File: src/rtl/mem_port_arbiter.sv
// ---------------------------------------------------------------------------
// mem_port_arbiter
//
// Purpose:
//   Shares one main-memory port between the I-cache refill path (read only)
//   and the D-cache refill/evict path (read or write). One request is latched
//   at a time. The memory strobes stay high until mem_rdy arrives. Read data
//   comes back with a one-cycle ack. A cycle counter puts a timeout on every
//   access.
//
// Ports:
//   clk, rst          clock (rising edge) and asynchronous active-high reset
//   i_req / i_addr    I-side read request and address
//   i_ack             one-cycle I-side completion pulse (rdata valid)
//   d_req / d_we      D-side request and op (1 = write/evict, 0 = read)
//   d_addr / d_wdata  D-side address and write data
//   d_ack             one-cycle D-side completion pulse (rdata valid)
//   rdata             registered read data, valid while an ack is high
//   mem_re / mem_we   memory read / write strobes
//   mem_addr          latched memory address
//   mem_wdata         latched memory write data
//   mem_rdata         memory read data, valid with mem_rdy
//   mem_rdy           memory completion, only looked at while BUSY
//   di_active         owner of the current or last transaction (0 = I, 1 = D)
//   busy              high in BUSY and RESP
//   err               sticky timeout flag, cleared only by rst
//   dbg_state_o       current FSM state (IDLE = 0, BUSY = 1, RESP = 2)
//
// Handshake (both requester sides):
//   A requester raises req with its address/data stable and holds it until
//   the matching ack pulse. The ack is high for exactly one cycle. The
//   requester lowers req on the clock edge that samples the ack. The arbiter
//   is back in IDLE only after that edge, so a held req is never granted
//   twice. Dropping req before the ack does not abort the access: it still
//   completes and is still acked. Toward memory, the strobe plays the role of
//   "valid" and mem_rdy the role of "ready": the strobe, address and data do
//   not change while the strobe is high, and the access ends on the first
//   cycle where mem_rdy is sampled high.
// ---------------------------------------------------------------------------
module mem_port_arbiter #(
  parameter int ADDR_W  = 14,
  parameter int DATA_W  = 32,
  parameter int TIMEOUT = 255
) (
  input  logic              clk,
  input  logic              rst,
  input  logic              i_req,
  input  logic [ADDR_W-1:0] i_addr,
  output logic              i_ack,
  input  logic              d_req,
  input  logic              d_we,
  input  logic [ADDR_W-1:0] d_addr,
  input  logic [DATA_W-1:0] d_wdata,
  output logic              d_ack,
  output logic [DATA_W-1:0] rdata,
  output logic              mem_re,
  output logic              mem_we,
  output logic [ADDR_W-1:0] mem_addr,
  output logic [DATA_W-1:0] mem_wdata,
  input  logic [DATA_W-1:0] mem_rdata,
  input  logic              mem_rdy,
  output logic              di_active,
  output logic              busy,
  output logic              err,
  output logic [1:0]        dbg_state_o
);

  typedef enum logic [1:0] {
    ST_IDLE = 2'd0,
    ST_BUSY = 2'd1,
    ST_RESP = 2'd2
  } state_e;

  // The counter holds the BUSY cycles already spent. On the cycle where it
  // reaches TIMEOUT-1, the strobe has been high for TIMEOUT cycles.
  localparam logic [7:0] CNT_LAST = 8'(TIMEOUT - 1);

  state_e state_q, state_d;

  logic              mem_re_q,    mem_re_d;
  logic              mem_we_q,    mem_we_d;
  logic [ADDR_W-1:0] mem_addr_q,  mem_addr_d;
  logic [DATA_W-1:0] mem_wdata_q, mem_wdata_d;
  logic [DATA_W-1:0] rdata_q,     rdata_d;
  logic              i_ack_q,     i_ack_d;
  logic              d_ack_q,     d_ack_d;
  logic              busy_q,      busy_d;
  logic              err_q,       err_d;
  logic              di_q,        di_d;
  logic              last_d_q,    last_d_d;   // last grant went to D
  logic              we_q,        we_d;       // latched op of the current access
  logic [7:0]        cnt_q,       cnt_d;

  logic grant_i;
  logic grant_d;
  logic rdy_hit;
  logic tmo_hit;

  // -------------------------------------------------------------------------
  // Arbitration. A lone requester always wins. On a tie, the side that did
  // not get the last grant wins.
  // -------------------------------------------------------------------------
  always_comb begin
    grant_d = d_req && (!i_req || !last_d_q);
    grant_i = i_req && !grant_d;
  end

  // mem_rdy beats the timeout when both happen on the same cycle.
  always_comb begin
    rdy_hit = (state_q == ST_BUSY) && mem_rdy;
    tmo_hit = (state_q == ST_BUSY) && !mem_rdy && (cnt_q == CNT_LAST);
  end

  // -------------------------------------------------------------------------
  // FSM: state register
  // -------------------------------------------------------------------------
  always_ff @(posedge clk or posedge rst) begin
    if (rst) begin
      state_q <= ST_IDLE;
    end else begin
      state_q <= state_d;
    end
  end

  // -------------------------------------------------------------------------
  // FSM: next-state logic
  // -------------------------------------------------------------------------
  always_comb begin
    state_d = state_q;
    case (state_q)
      ST_IDLE: begin
        if (grant_i || grant_d) begin
          state_d = ST_BUSY;
        end
      end
      ST_BUSY: begin
        if (rdy_hit || tmo_hit) begin
          state_d = ST_RESP;
        end
      end
      ST_RESP: begin
        state_d = ST_IDLE;
      end
      default: begin
        state_d = ST_IDLE;
      end
    endcase
  end

  // -------------------------------------------------------------------------
  // FSM: output logic. Every output is registered, so this block computes
  // the next value of each output register.
  // -------------------------------------------------------------------------
  always_comb begin
    mem_re_d    = mem_re_q;
    mem_we_d    = mem_we_q;
    mem_addr_d  = mem_addr_q;
    mem_wdata_d = mem_wdata_q;
    rdata_d     = rdata_q;
    i_ack_d     = 1'b0;
    d_ack_d     = 1'b0;
    busy_d      = busy_q;
    err_d       = err_q;
    di_d        = di_q;
    last_d_d    = last_d_q;
    we_d        = we_q;
    cnt_d       = cnt_q;

    case (state_q)
      ST_IDLE: begin
        if (grant_i || grant_d) begin
          di_d       = grant_d;
          last_d_d   = grant_d;
          // The I side is read-only, so only a D grant can make a write.
          we_d       = grant_d && d_we;
          mem_re_d   = !(grant_d && d_we);
          mem_we_d   = grant_d && d_we;
          mem_addr_d = grant_d ? d_addr : i_addr;
          if (grant_d) begin
            mem_wdata_d = d_wdata;
          end
          busy_d = 1'b1;
          cnt_d  = 8'd0;
        end
      end

      ST_BUSY: begin
        // Cannot wrap: BUSY is left no later than when cnt_q == TIMEOUT-1.
        cnt_d = cnt_q + 8'd1;
        if (rdy_hit) begin
          if (!we_q) begin
            rdata_d = mem_rdata;
          end
          mem_re_d = 1'b0;
          mem_we_d = 1'b0;
          i_ack_d  = !di_q;
          d_ack_d  = di_q;
        end else if (tmo_hit) begin
          mem_re_d = 1'b0;
          mem_we_d = 1'b0;
          err_d    = 1'b1;
          rdata_d  = '0;
          i_ack_d  = !di_q;
          d_ack_d  = di_q;
        end
      end

      ST_RESP: begin
        busy_d = 1'b0;
      end

      default: begin
        busy_d = 1'b0;
      end
    endcase
  end

  // -------------------------------------------------------------------------
  // Output / datapath registers
  // -------------------------------------------------------------------------
  always_ff @(posedge clk or posedge rst) begin
    if (rst) begin
      mem_re_q    <= 1'b0;
      mem_we_q    <= 1'b0;
      mem_addr_q  <= '0;
      mem_wdata_q <= '0;
      rdata_q     <= '0;
      i_ack_q     <= 1'b0;
      d_ack_q     <= 1'b0;
      busy_q      <= 1'b0;
      err_q       <= 1'b0;
      di_q        <= 1'b0;
      last_d_q    <= 1'b0;
      we_q        <= 1'b0;
      cnt_q       <= 8'd0;
    end else begin
      mem_re_q    <= mem_re_d;
      mem_we_q    <= mem_we_d;
      mem_addr_q  <= mem_addr_d;
      mem_wdata_q <= mem_wdata_d;
      rdata_q     <= rdata_d;
      i_ack_q     <= i_ack_d;
      d_ack_q     <= d_ack_d;
      busy_q      <= busy_d;
      err_q       <= err_d;
      di_q        <= di_d;
      last_d_q    <= last_d_d;
      we_q        <= we_d;
      cnt_q       <= cnt_d;
    end
  end

  assign mem_re      = mem_re_q;
  assign mem_we      = mem_we_q;
  assign mem_addr    = mem_addr_q;
  assign mem_wdata   = mem_wdata_q;
  assign rdata       = rdata_q;
  assign i_ack       = i_ack_q;
  assign d_ack       = d_ack_q;
  assign busy        = busy_q;
  assign err         = err_q;
  assign di_active   = di_q;
  assign dbg_state_o = state_q;

endmodule

File: config.mk
export PLATFORM = asap7
export DESIGN_NAME = mem_port_arbiter
export DESIGN_NICKNAME = d
export VERILOG_FILES = /design/src/rtl/mem_port_arbiter.sv
export SDC_FILE = /design/constraint.sdc
export NUM_CORES = 1
export LEC_CHECK = 0
export ABC_CLOCK_PERIOD_IN_PS = 1310
export BUFFER_PORTS_ARGS = -buffer_cell BUFx2_ASAP7_75t_R
export CORE_UTILIZATION = 48
export CORNER = WC
export CTS_CLUSTER_DIAMETER = 25
export DETAILED_ROUTE_END_ITERATION = 16
export PLACE_DENSITY_LB_ADDON = 0.2
export SYNTH_ARGS = -nofsm -noshare
export SYNTH_HDL_FRONTEND = slang
export SYNTH_SLANG_ARGS = --single-unit
File: constraint.sdc
# times in ps, capacitances in fF
create_clock -name clk -period 1310 [get_ports clk]
set_clock_uncertainty 15 [all_clocks]
set_input_delay 65.5 -clock clk [delete_from_list [all_inputs] [get_ports clk]]
set_output_delay 65.5 -clock clk [all_outputs]
set_load 2 [all_outputs]
### Yosys cells after proc, flatten, opt, wreduce, memory -nomap -nowiden

Index checks and enable logic that the tools add are counted.

| cells by class | value |
|---|---|
| add/sub/neg operators | 1 |
| equal/unequal tests | 6 |
| mux-type cells | 23 |
| bitwise gates (word level) | 2 |
| reductions and logical operators | 25 |

Operators with widths:

| operator | count |
|---|---|
| $mux 32 | 3 |
| $pmux 8 s2 | 1 |
| $mux 14 | 1 |
| $reduce_and 3->1 | 4 |
| $mux 1 | 11 |
| $add 8x1->8 const B | 1 |
| $eq 8x8->1 const B | 1 |
| $mux 8 | 1 |
| $reduce_and 2->1 | 4 |
| $logic_and 1x1->1 | 6 |
| $pmux 1 s2 | 3 |
| $logic_not 1->1 | 5 |
| $mux 2 | 2 |
| $ne 2x2->1 const B | 2 |
| $pmux 2 s2 | 1 |
| $reduce_bool 2->1 | 2 |
| $logic_or 1x1->1 | 3 |
| $ne 3x3->1 const B | 1 |
| $eq 2x1->1 const B | 1 |
| $logic_not 2->1 | 1 |
| $ne 2x1->1 const B | 1 |
| $not 1->1 | 2 |

| word-level totals | value |
|---|---|
| flip-flop bits (word level) | 96 |
| bits of input ports | 98 |
| output and inout port bits | 87 |
| word-level logic and storage cells | 70 |

### Logic depth before layout (Yosys ltp)

Gate-level depths: netlist of run 1.

| depth | value |
|---|---|
| depth in word-level cells | 8 |
| depth in mapped cells | 7 |
| mapped depth without buffers | 4 |

### Worst setup path after synthesis of run 1

No wires, ideal clock.

| timing path | value |
|---|---|
| path type | register to register |
| start | register state_q[0] (netlist: dbg_state_o[0]) |
| end | register cnt_q[7] |
| library setup time | 40.1 ps |
| data arrival time | 366.0 ps |
| data required time | 1254.9 ps |
| slack | 888.9 ps |
| stages on the path, launching flop included | 7 |
| buffers on the path | 2 |
| period minus slack after synthesis | 421.1 ps |
| path through | DFFASRHQNx1 > INVx1 > NAND2x1 > BUFx2 > BUFx2 > OR4x1 > AOI22x1 |

| between the ends | value |
|---|---|
| word-level cells in the longest chain between the ends | 3 |
| elaborated cells on any way between the ends | 6 |
| those cells by class | eq/ne (2); mux (1); reduce/logical (3) |

Ends and longest elaborated chain:

| element | RTL line | text |
|---|---|---|
| start, declared | 78 | `state_e state_q, state_d;` |
| start signal, assigned | 121 | `state_q <= state_d;` |
| $eq 2x1->1 or $logic_not 2->1 (tied branches) | 169 | `case (state_q)` |
| $reduce_bool 2->1 (no source line) or $ne 2x2->1 (tied branches) | - |  |
| $reduce_and 2->1 (no source line) | - |  |
| end signal, assigned | 249 | `cnt_q <= cnt_d;` |
| end, declared | 92 | `logic [7:0] cnt_q, cnt_d;` |

Several ways; a longest one is shown, not always the timed one.
A chain may end at the register's enable or synchronous reset.

### Worst setup path in the final report of run 1

| timing path | value |
|---|---|
| start | register last_d_q |
| end | register mem_wdata_q[25] (netlist: mem_wdata[25]) |

| between the ends | value |
|---|---|
| word-level cells in the longest chain between the ends | 7 |

Ends and longest elaborated chain:

| element | RTL line | text |
|---|---|---|
| start, declared | 90 | `logic last_d_q, last_d_d;` |
| start signal, assigned | 247 | `last_d_q <= last_d_d;` |
| $logic_not 1->1 (*) | - |  |
| $logic_or 1x1->1 (*) | 104 | `grant_d = d_req && (!i_req \|\| !last_d_q);` |
| $logic_and 1x1->1 (*) | 104 |  |
| $logic_not 1->1 | 105 | `grant_i = i_req && !grant_d;` |
| $logic_and 1x1->1 | 105 |  |
| $logic_or 1x1->1 | 171 | `if (grant_i \|\| grant_d) begin` |
| $reduce_and 3->1 (no source line) (*) | - |  |
| end signal, assigned | 240 | `mem_wdata_q <= mem_wdata_d;` |
| end, declared | 83 | `logic [DATA_W-1:0] mem_wdata_q, mem_wdata_d;` |

Every way passes the cells marked *; elsewhere a longest branch is shown, timed or not.

==> results.py, run 1 <==
metrics = {
    "status": {
        "status": "complete, no violations",
    },
    "final_layout": {
        "most-common-layout-cells": "BUFx2_ASAP7_75t_R (258), DFFASRHQNx1_ASAP7_75t_R (96), TIEHIx1_ASAP7_75t_R (96)",
        "layout.area.seq_um2": 36.4,
        "n_antenna_cell": 0,
        "design.final.nets": 891,
        "fillers": 708,
        "multi_input_comb_area_um2": 24.9,
        "final_common_cell": "BUFx2_ASAP7_75t_R",
        "layout-area-overhead-vs-synth_pct": 36.4,
        "finalNonFillerCells": 884,
        "drive_above_1_share": 0.476,
    },
    "die": {
        "number_of_placement_rows": 43,
        "floorplan.initialDensity": 0.495,
        "io-pin-count": 185,
        "die-height_um": 13.9,
        "fp.coreArea_um2": 137,
        "overall_die_area_um2": 193,
        "floorplan.die.width_um": 13.9,
    },
    "route": {
        "dr.first_iter.drc_count": 191,
        "vias": 5555,
        "route.final.wire_length_um": 1560,
        "drt_pre_antenna_iters": 4,
        "route.antenna.remaining_nets": 0,
        "post-route-drc-count": 0,
        "routed_via_density": 6.28,
        "drt-wirelength-per-cell_um": 1.76,
    },
    "pwr": {
        "cellPowerDensity_nw_per_um2": 3870,
        "report.power.total_mw": 0.359,
        "p_leak_nw": 823,
        "worst_ir_drop_vdd_v": 0.00167,
    },
    "setup_path": {
        "start_point_of_the_critical_path": "last_d_q",
        "timing.reg2reg.worst_path_depth": 4,
        "r2r-start": "last_d_q",
        "timing_worst_setup_path_type": "register to register",
        "startpoint_type": "register",
        "crit_path_end": "mem_wdata[25]",
        "worst-r2r-setup-slack_ps": 684,
        "critical_path_required_ps": 1360,
        "worstReg2RegEnd": "mem_wdata[25]",
        "worst_ep_arrival_time_ps": 676,
        "critPathCaptureType": "register",
        "crit_path_max_fanout": 33,
    },
    "cts": {
        "clkTransAtPathRegs_ps": 41,
        "cts-buffers-inserted": 9,
        "postCtsSetupRepairBufs": 0,
        "cts_resized": 0,
        "clock_latency_ps": 94,
        "ctsRootBufferMaster": "BUFx4_ASAP7_75t_R",
        "number_of_buffers_between_clock_root_and_the_deepest_sink": 2,
        "clock_sinks": 96,
        "htree_num_levels": 3,
        "cts_tree": "done",
    },
    "worst_hold_path": {
        "hp-class": "input pin to register",
        "whs_path_depth": 3,
    },
    "grt": {
        "grt.m4_usage": 0.0318,
        "global_route.usage.m3": 0.194,
        "wire_length_of_the_first_global_routing_pass_um": 2490,
        "grt_max_degree": 66,
        "overall_track_demand_over_capacity_in_global_routing": 0.0992,
        "grt.m2_usage": 0.216,
        "routing_layer_with_the_top_usage_in_global_route": "M2",
        "first_global_vias": 5248,
        "grt-ovfl-total": 0,
    },
    "timing": {
        "final_hold_viol_count": 0,
        "setup_viol": 0,
        "unrepaired_setup_endpoints_after_global_routing": "no",
        "finalSetupTns_ps": 0,
        "final.hold.worst_slack_ps": 10.2,
        "finalCriticalPeriod_ps": 626,
        "maxSlewHeadroom": 0.237,
        "clock.fmax_ghz": 1.60,
        "maxSlewViolCount": 0,
        "post-route-worst-setup-slack_ps": 684,
        "layout_worst_path_cycle_share": 0.478,
        "worst_tran_pin_value_ps": 244,
    },
    "logic_synthesis": {
        "synth-warning-count": 1,
        "netlist_area_um2": 67.9,
        "postSynthRegisterBits": 96,
        "netlist_instances": 461,
        "seq_area_frac_synth": 0.536,
        "synthTopCellsByArea": "DFFASRHQNx1_ASAP7_75t_R (54%), OA21x2_ASAP7_75t_R (8.0%), AO221x1_ASAP7_75t_R (6.9%)",
        "synth_top_area_cell": "DFFASRHQNx1_ASAP7_75t_R",
        "post_synth_num_cell_types": 25,
        "synth_top_area_frac": 0.536,
        "synth_area_per_cell_um2": 0.147,
    },
    "run": {
        "drv_cap": 0,
    },
    "place": {
        "io_buffer_count": 184,
        "dp_cells": 801,
        "place_ws_ps": 696,
        "hpwlAfterDp_um": 1130,
        "place_congestion": 0.588,
    },
}
==> cell families (layout without fill, tap and decap cells) <==
family / after synthesis / in the layout / synth area share
AND/OR/NAND/NOR: 100 / 100 / 0.130
buffers and inverters: 124 / 366 / 0.0962
flip-flops: 96 / 96 / 0.536
AO/OA/AOI/OAI: 140 / 140 / 0.237
other: 1 / 96 / 0.000644
==> cell type report <==
class | instances | share of cell area
multi-input cells | 240 | 0.269
clock inverters | 1 | 0.000944
repair buffers | 255 | 0.201
clock buffers | 15 | 0.0186
flip-flops and latches | 96 | 0.393
inverters | 95 | 0.0455
well taps | 86 | 0.0271
tie cells | 96 | 0.0453
==> worst min-delay path by stage <==
stage | slack (ps) | startpoint | to
floorplan | 65 | mem_we | mem_we
global placement | 68 | mem_we | mem_we
detailed placement | 69 | mem_re | mem_re
CTS | 3 | rst | rdata[25]
global route | 2 | d_wdata[11] | mem_wdata[11]
finish | 10 | d_wdata[3] | mem_wdata[3]
==> cells in the mapped netlist <==
cell type                number
AO32x1_ASAP7_75t_R            1
OA211x2_ASAP7_75t_R          17
OA21x2_ASAP7_75t_R           53
AO221x1_ASAP7_75t_R          32
BUFx3_ASAP7_75t_R             2
AND2x2_ASAP7_75t_R           33
OAI21x1_ASAP7_75t_R           6
OR4x1_ASAP7_75t_R             5
INVx2_ASAP7_75t_R             1
AO211x2_ASAP7_75t_R           1
INVx1_ASAP7_75t_R            94
AOI211x1_ASAP7_75t_R          1
AOI21x1_ASAP7_75t_R           2
AND3x1_ASAP7_75t_R            1
OR2x2_ASAP7_75t_R             3
NAND2x1_ASAP7_75t_R          51
OR3x1_ASAP7_75t_R             1
TIEHIx1_ASAP7_75t_R           1
BUFx2_ASAP7_75t_R            24
OAI22x1_ASAP7_75t_R           2
AOI22x1_ASAP7_75t_R           2
AO21x1_ASAP7_75t_R           23
DFFASRHQNx1_ASAP7_75t_R      96
BUFx6f_ASAP7_75t_R            3
NOR2x1_ASAP7_75t_R            6
==> critical path: stages (launching register included) <==
cell,delay (ps)
DFFASRHQNx1_ASAP7_75t_R,167
INVx2_ASAP7_75t_R,44
AO211x2_ASAP7_75t_R,140
BUFx2_ASAP7_75t_R,151
OA21x2_ASAP7_75t_R,68
==> registers in the layout (all words and copies together), names as in the netlist <==
name and flops:
mem_re 1, mem_addr 14, cnt_q 8, mem_wdata 32
err 1, busy 1, i_ack 1, we_q 1
last_d_q 1, dbg_state_o 2, rdata 32, d_ack 1
mem_we 1
==> power by group <==
part | switching (mW) | internal [mW] | total, mW
registers | 0.0214 | 0.116 | 0.138
logic | 0.0882 | 0.0927 | 0.181
clock network | 0.0209 | 0.0187 | 0.0397
total | 0.131 | 0.227 | 0.359
==> per-layer routing <==
layer / wire length (um) / vias to the layer above
M7: 0 / -
M3: 730 / 427
M1: - / 2070
M2: 540 / 2946
M6: 0 / 0
M5: 105 / 0
M4: 178 / 112
==> timing repair <==
action / 4_1_cts / 5_1_grt
endpoints found under the hold margin: 66 / 1
hold buffers: 66 / 1
setup endpoints to repair: 0 / 0
==> through the flow <==
stage / util / instance area [um2]
final: 0.675 / 92.6
after global routing: 0.675 / 92.6
after CTS: 0.674 / 92.6
after detailed placement: 0.626 / 85.9
after global placement: 0.626 / 85.9
after floorplan: - / 72.1
(Power assumes the default switching activity.)
==> run 2: changes to the inputs <==
ABC_AREA = 1   (was default)
ABC_CLOCK_PERIOD_IN_PS = 523   (was 1310)
CORE_UTILIZATION = 46   (was 48)
clock period = 523 ps   (was 1310 ps; I/O delays follow)
==> results.py, run 2 <==
metrics = {
    "final_layout": {
        "layout-area-overhead-vs-synth_pct": 56.5,
        "n_antenna_cell": 0,
        "final_common_cell": "BUFx2_ASAP7_75t_R",
        "finalNonFillerCells": 1067,
        "final_design_area_no_fill_um2": 104,
        "design.final.nets": 1072,
        "most-common-layout-cells": "BUFx2_ASAP7_75t_R (425), INVx1_ASAP7_75t_R (100), DFFASRHQNx1_ASAP7_75t_R (96), TIEHIx1_ASAP7_75t_R (96), AO21x1_ASAP7_75t_R (66)",
        "fillers": 660,
        "drive_above_1_share": 0.501,
    },
    "logic_synthesis": {
        "post_synth_num_cell_types": 28,
        "synth_area_per_cell_um2": 0.144,
        "async_reset_ff_frac": 1.00,
        "netlist_instances": 461,
        "postSynthRegisterBits": 96,
        "synth_top_area_cell": "DFFASRHQNx1_ASAP7_75t_R",
        "synth_top_area_frac": 0.547,
        "synthTopCellsByCount": "INVx1_ASAP7_75t_R (101), DFFASRHQNx1_ASAP7_75t_R (96), AO21x1_ASAP7_75t_R (66)",
        "synthMostInstantiatedCell": "INVx1_ASAP7_75t_R",
        "netlist_area_um2": 66.5,
        "post_synth_xor_area_fraction": 0.00241,
        "synth_compound_gate_area_share": 0.178,
        "post_synth_fa_ha_maj_area_fraction": 0,
        "combinational_family_with_the_most_area_after_synthesis": "compound AO/OA/AOI/OAI gates",
        "synth_simple_gate_area_frac": 0.156,
        "synthTopCellsByArea": "DFFASRHQNx1_ASAP7_75t_R (55%), AO21x1_ASAP7_75t_R (8.7%), OAI21x1_ASAP7_75t_R (6.7%)",
        "seq_area_frac_synth": 0.547,
        "synth-warning-count": 1,
        "ys_dominant_reg_cell": "DFFASRHQNx1_ASAP7_75t_R",
    },
    "route": {
        "drt-wirelength-per-cell_um": 1.52,
        "dr.first_iter.drc_count": 110,
        "drt_pre_antenna_iters": 3,
        "m2_length_um": 532,
        "route.m3.wl_um": 788,
        "route.antenna.remaining_nets": 0,
        "vias": 5902,
        "route.final.wire_length_um": 1620,
        "routed_via_density": 5.53,
        "m4_layer_wire_length_in_the_routed_design_um": 206,
        "post-route-drc-count": 0,
    },
    "timing": {
        "maxSlewHeadroom": 0.213,
        "finalSetupTns_ps": 0,
        "post-route-worst-setup-slack_ps": 65.3,
        "final_hold_viol_count": 0,
        "finalCriticalPeriod_ps": 458,
        "setup_viol": 0,
        "maxSlewViolCount": 0,
        "layout_worst_path_cycle_share": 0.875,
        "clock.fmax_ghz": 2.19,
        "worst_tran_pin_value_ps": 252,
        "unrepaired_setup_endpoints_after_global_routing": "no",
    },
    "setup_path": {
        "startpoint_type": "register",
        "timing_worst_setup_path_type": "register to register",
        "worst_ep_arrival_time_ps": 504,
        "crit_path_max_fanout": 32,
        "timing.reg2reg.worst_path_depth": 7,
        "worst-r2r-setup-slack_ps": 65,
        "critical_path_required_ps": 569,
        "critPathCaptureType": "register",
    },
    "place": {
        "io_buffer_count": 184,
        "placed_cell_area_um2": 84.5,
        "place_ws_ps": 79.8,
        "place_congestion": 0.573,
        "hpwlAfterDp_um": 1070,
        "dp_cells": 811,
    },
    "cts": {
        "clock_sinks": 96,
        "htree_num_levels": 3,
        "cts-buffers-inserted": 9,
        "clock_latency_ps": 95,
        "cts_tree": "done",
        "number_of_buffers_between_clock_root_and_the_deepest_sink": 2,
        "ctsRootBufferMaster": "BUFx4_ASAP7_75t_R",
        "cts_hold_buffers": 168,
        "cts_resized": 0,
        "postCtsSetupRepairBufs": 0,
        "clkTransAtPathRegs_ps": 41,
    },
    "die": {
        "die-height_um": 14.0,
        "overall_die_area_um2": 197,
        "floorplan.die.width_um": 14.0,
        "io-pin-count": 185,
        "number_of_placement_rows": 44,
        "fp.coreArea_um2": 142,
        "floorplan.initialDensity": 0.467,
    },
    "worst_hold_path": {
        "whs_path_depth": 5,
        "hp-class": "input pin to register",
    },
    "grt": {
        "overall_track_demand_over_capacity_in_global_routing": 0.0970,
        "first_global_vias": 5455,
        "grt_max_degree": 72,
        "grt-ovfl-total": 0,
        "wire_length_of_the_first_global_routing_pass_um": 2490,
    },
    "status": {
        "status": "complete, no violations",
    },
    "pwr": {
        "cellPowerDensity_nw_per_um2": 8640,
        "worst_ir_drop_vdd_v": 0.00253,
        "report.power.total_mw": 0.899,
        "p_leak_nw": 1020,
    },
    "run": {
        "drv_cap": 0,
    },
}
run 2: layer usage:
metal,vias to the layer above,track usage,share of wire
M1,2321,-,-
M2,3068,0.204,0.33
M3,408,0.189,0.49
M4,105,0.0431,0.13
M5,0,0.0410,0.056
M6,0,0,0
M7,-,0,0
run 2: kinds of logic after synthesis:
family	after synthesis
other	1
DFF	96
and+or+nand+nor	116
buffers and inverters	129
AOI/OAI and AO/OA	118
xor gates and xnor gates	1
run 2: area by class of cell:
type                            instances  area, um2  area share
Timing Repair Buffer                  429       31.5       0.303
Sequential cell                        96       36.4       0.350
Multi-Input combinational cell        235       22.4       0.215
Tie cell                               96       4.20      0.0404
Tap cell                               88       2.57      0.0247
Inverter                              107       4.88      0.0469
Clock buffer                           14       1.91      0.0184
Clock inverter                          2      0.175     0.00168
run 2: through the flow:
step | hold WS [ps] | util
5_1_grt | 1.80 | 0.731
2_1_floorplan | 19.8 | -
3_3_place_gp | 47.4 | 0.593
6_report | 3.08 | 0.731
4_1_cts | -59.5 | 0.694
3_5_place_dp | 47.8 | 0.593
run 2: report_power, final:
part / total, mW / internal [mW] / switching [mW]
Combinational: 0.455 / 0.228 / 0.226
Sequential: 0.333 / 0.277 / 0.0555
Clock: 0.111 / 0.0559 / 0.0550
Total: 0.899 / 0.561 / 0.337
run 2: path summary, 6_finish.rpt:
path                                     to      startpoint
worst max-delay path               rdata[5]  dbg_state_o[1]
worst min register to register     rdata[7]        rdata[7]
worst min-delay path               cnt_q[0]           d_req
max in group asynchronous       mem_addr[4]             rst
min in group asynchronous         rdata[28]             rst
worst max register to register     rdata[5]  dbg_state_o[1]
run 2: worst max-delay path, cell delays in order, from the launching register on:
cell and delay (ps):
DFFASRHQNx1_ASAP7_75t_R 133, INVx5_ASAP7_75t_R 26, NOR2x2_ASAP7_75t_R 39, NAND2x2_ASAP7_75t_R 27, NOR2x1_ASAP7_75t_R 26, AO22x2_ASAP7_75t_R 44
BUFx5_ASAP7_75t_R 63, OAI21x1_ASAP7_75t_R 32
==> run 3: changes to the inputs <==
ABC_AREA = default   (was 1)
CORE_UTILIZATION = 47   (was 46)
==> results.py, run 3 (same netlist as run 1, synthesis figures left out) <==
metrics = {
    "final_layout": {
        "final_common_cell": "BUFx2_ASAP7_75t_R",
        "fin_util": 0.736,
        "design.final.nets": 1055,
        "n_antenna_cell": 0,
        "layout-area-overhead-vs-synth_pct": 54.4,
        "drive_above_1_share": 0.565,
        "fillers": 682,
        "most-common-layout-cells": "BUFx2_ASAP7_75t_R (417), DFFASRHQNx1_ASAP7_75t_R (96), TIEHIx1_ASAP7_75t_R (96)",
    },
    "cts": {
        "ctsRootBufferMaster": "BUFx4_ASAP7_75t_R",
        "clkTransAtPathRegs_ps": 40,
        "cts_resized": 0,
        "htree_num_levels": 3,
        "clock_latency_ps": 95,
        "number_of_buffers_between_clock_root_and_the_deepest_sink": 2,
        "postCtsSetupRepairBufs": 0,
        "cts_tree": "done",
        "cts-buffers-inserted": 9,
        "clock_sinks": 96,
        "cts_hold_buffers": 165,
    },
    "timing": {
        "final.hold.worst_slack_ps": 2.14,
        "maxSlewHeadroom": 0.346,
        "finalSetupTns_ps": 0,
        "setup_viol": 0,
        "layout_worst_path_cycle_share": 0.925,
        "clock.fmax_ghz": 2.07,
        "maxSlewViolCount": 0,
        "finalCriticalPeriod_ps": 484,
        "worst_tran_pin_value_ps": 209,
        "final_hold_viol_count": 0,
        "post-route-worst-setup-slack_ps": 39.1,
        "unrepaired_setup_endpoints_after_global_routing": "no",
    },
    "route": {
        "dr.first_iter.drc_count": 232,
        "drt-wirelength-per-cell_um": 1.67,
        "route.final.wire_length_um": 1750,
        "post-route-drc-count": 0,
        "drt_pre_antenna_iters": 4,
        "route.antenna.remaining_nets": 0,
        "routed_via_density": 5.95,
        "vias": 6250,
    },
    "worst_hold_path": {
        "whs_path_depth": 4,
        "hold_end": "last_d_q",
        "hp-class": "input pin to register",
        "hold_start": "i_req",
    },
    "pwr": {
        "p_seq_frac": 0.345,
        "portion_of_total_power_attributed_to_combinational_logic": 0.550,
        "clock_power_share": 0.105,
        "p_leak_nw": 983,
        "cellPowerDensity_nw_per_um2": 9430,
        "worst_ir_drop_vdd_v": 0.00252,
        "report.power.total_mw": 0.989,
        "power.net_switching_mw": 0.352,
        "internal-power_mw": 0.636,
        "switching_share": 0.356,
    },
    "place": {
        "io_buffer_count": 184,
        "hpwlAfterDp_um": 1110,
        "place_ws_ps": 77.3,
        "place_congestion": 0.566,
    },
    "die": {
        "die-height_um": 14.0,
        "floorplan.initialDensity": 0.477,
        "floorplan.die.width_um": 14.0,
        "number_of_placement_rows": 44,
        "fp.coreArea_um2": 142,
        "io-pin-count": 185,
        "overall_die_area_um2": 197,
    },
    "setup_path": {
        "start_point_of_the_critical_path": "cnt_q[2]",
        "timing.reg2reg.worst_path_depth": 5,
        "worst-r2r-setup-slack_ps": 39,
        "critical-path-top-cell-by-count": "OR4x1_ASAP7_75t_R",
        "path_cells": "OR4x1 -> OR4x1 -> OA21x2 -> AO221x1 -> BUFx2",
        "critPathSlowestCell": "DFFASRHQNx1_ASAP7_75t_R",
        "critical_path_required_ps": 599,
        "r2r-start": "cnt_q[2]",
        "startpoint_type": "register",
        "worstReg2RegEnd": "rdata[12]",
        "timing_worst_setup_path_type": "register to register",
        "crit_path_max_fanout": 32,
        "critPathCaptureType": "register",
        "cp_slowest_stage_delay_ps": 125,
        "worst_ep_arrival_time_ps": 560,
    },
    "grt": {
        "first_global_vias": 5873,
        "wire_length_of_the_first_global_routing_pass_um": 2710,
        "grt_max_degree": 58,
        "grt-ovfl-total": 0,
        "overall_track_demand_over_capacity_in_global_routing": 0.107,
    },
    "status": {
        "status": "complete, no violations",
    },
    "run": {
        "drv_cap": 0,
    },
}
## run 3: power by group through the flow
stage | logic (mW) | clock network, mW | registers [mW]
after CTS | 0.524 | 0.105 | 0.340
after global placement | 0.446 | 0 | 0.343
after floorplan | 0.344 | 0 | 0.340
final | 0.544 | 0.104 | 0.341
after detailed placement | 0.452 | 0 | 0.345
after global routing | 0.571 | 0.110 | 0.345
## run 3: metal layers
| layer | global-route usage | up-vias | wire length (um) |
|---|---|---|---|
| M7 | 0 | - | 0 |
| M6 | 0 | 0 | 0 |
| M5 | 0.0490 | 0 | 119 |
| M4 | 0.0315 | 131 | 210 |
| M3 | 0.216 | 482 | 869 |
| M2 | 0.226 | 3239 | 549 |
| M1 | - | 2398 | - |
## run 3: worst max path at each step
stage	endpoint	slack [ps]
4_1_cts	rdata[0]	46
2_1_floorplan	busy	33
5_1_grt	rdata[12]	29
3_3_place_gp	rdata[9]	85
3_5_place_dp	rdata[12]	77
6_report	rdata[12]	39
## run 3: critical path, delay by kind of cell (launching register included)
| kind | cells | cell delay, ps |
|---|---|---|
| AOI/OAI and AO/OA | 2 | 153 |
| DFF | 1 | 125 |
| buffers and inverters | 1 | 31 |
| and+or+nand+nor | 2 | 146 |
## run 3: layout make-up
cell class                 instances  area [um2]  share of cell area
clock inverter                     1      0.0729            0.000695
sequential                        96        36.4               0.347
tie                               96        4.20              0.0400
multi-input combinational        240        24.9               0.238
tap                               88        2.57              0.0245
clock buffer                      15        1.82              0.0174
inverter                          95        4.21              0.0402
timing repair buffer             419        30.7               0.292
## run 3: per-stage QoR
stage	cells	area [um2]
finish	1050	105
global route	1050	105
CTS	987	100
detailed placement	806	86.3
global placement	806	86.3
floorplan	556	72.1
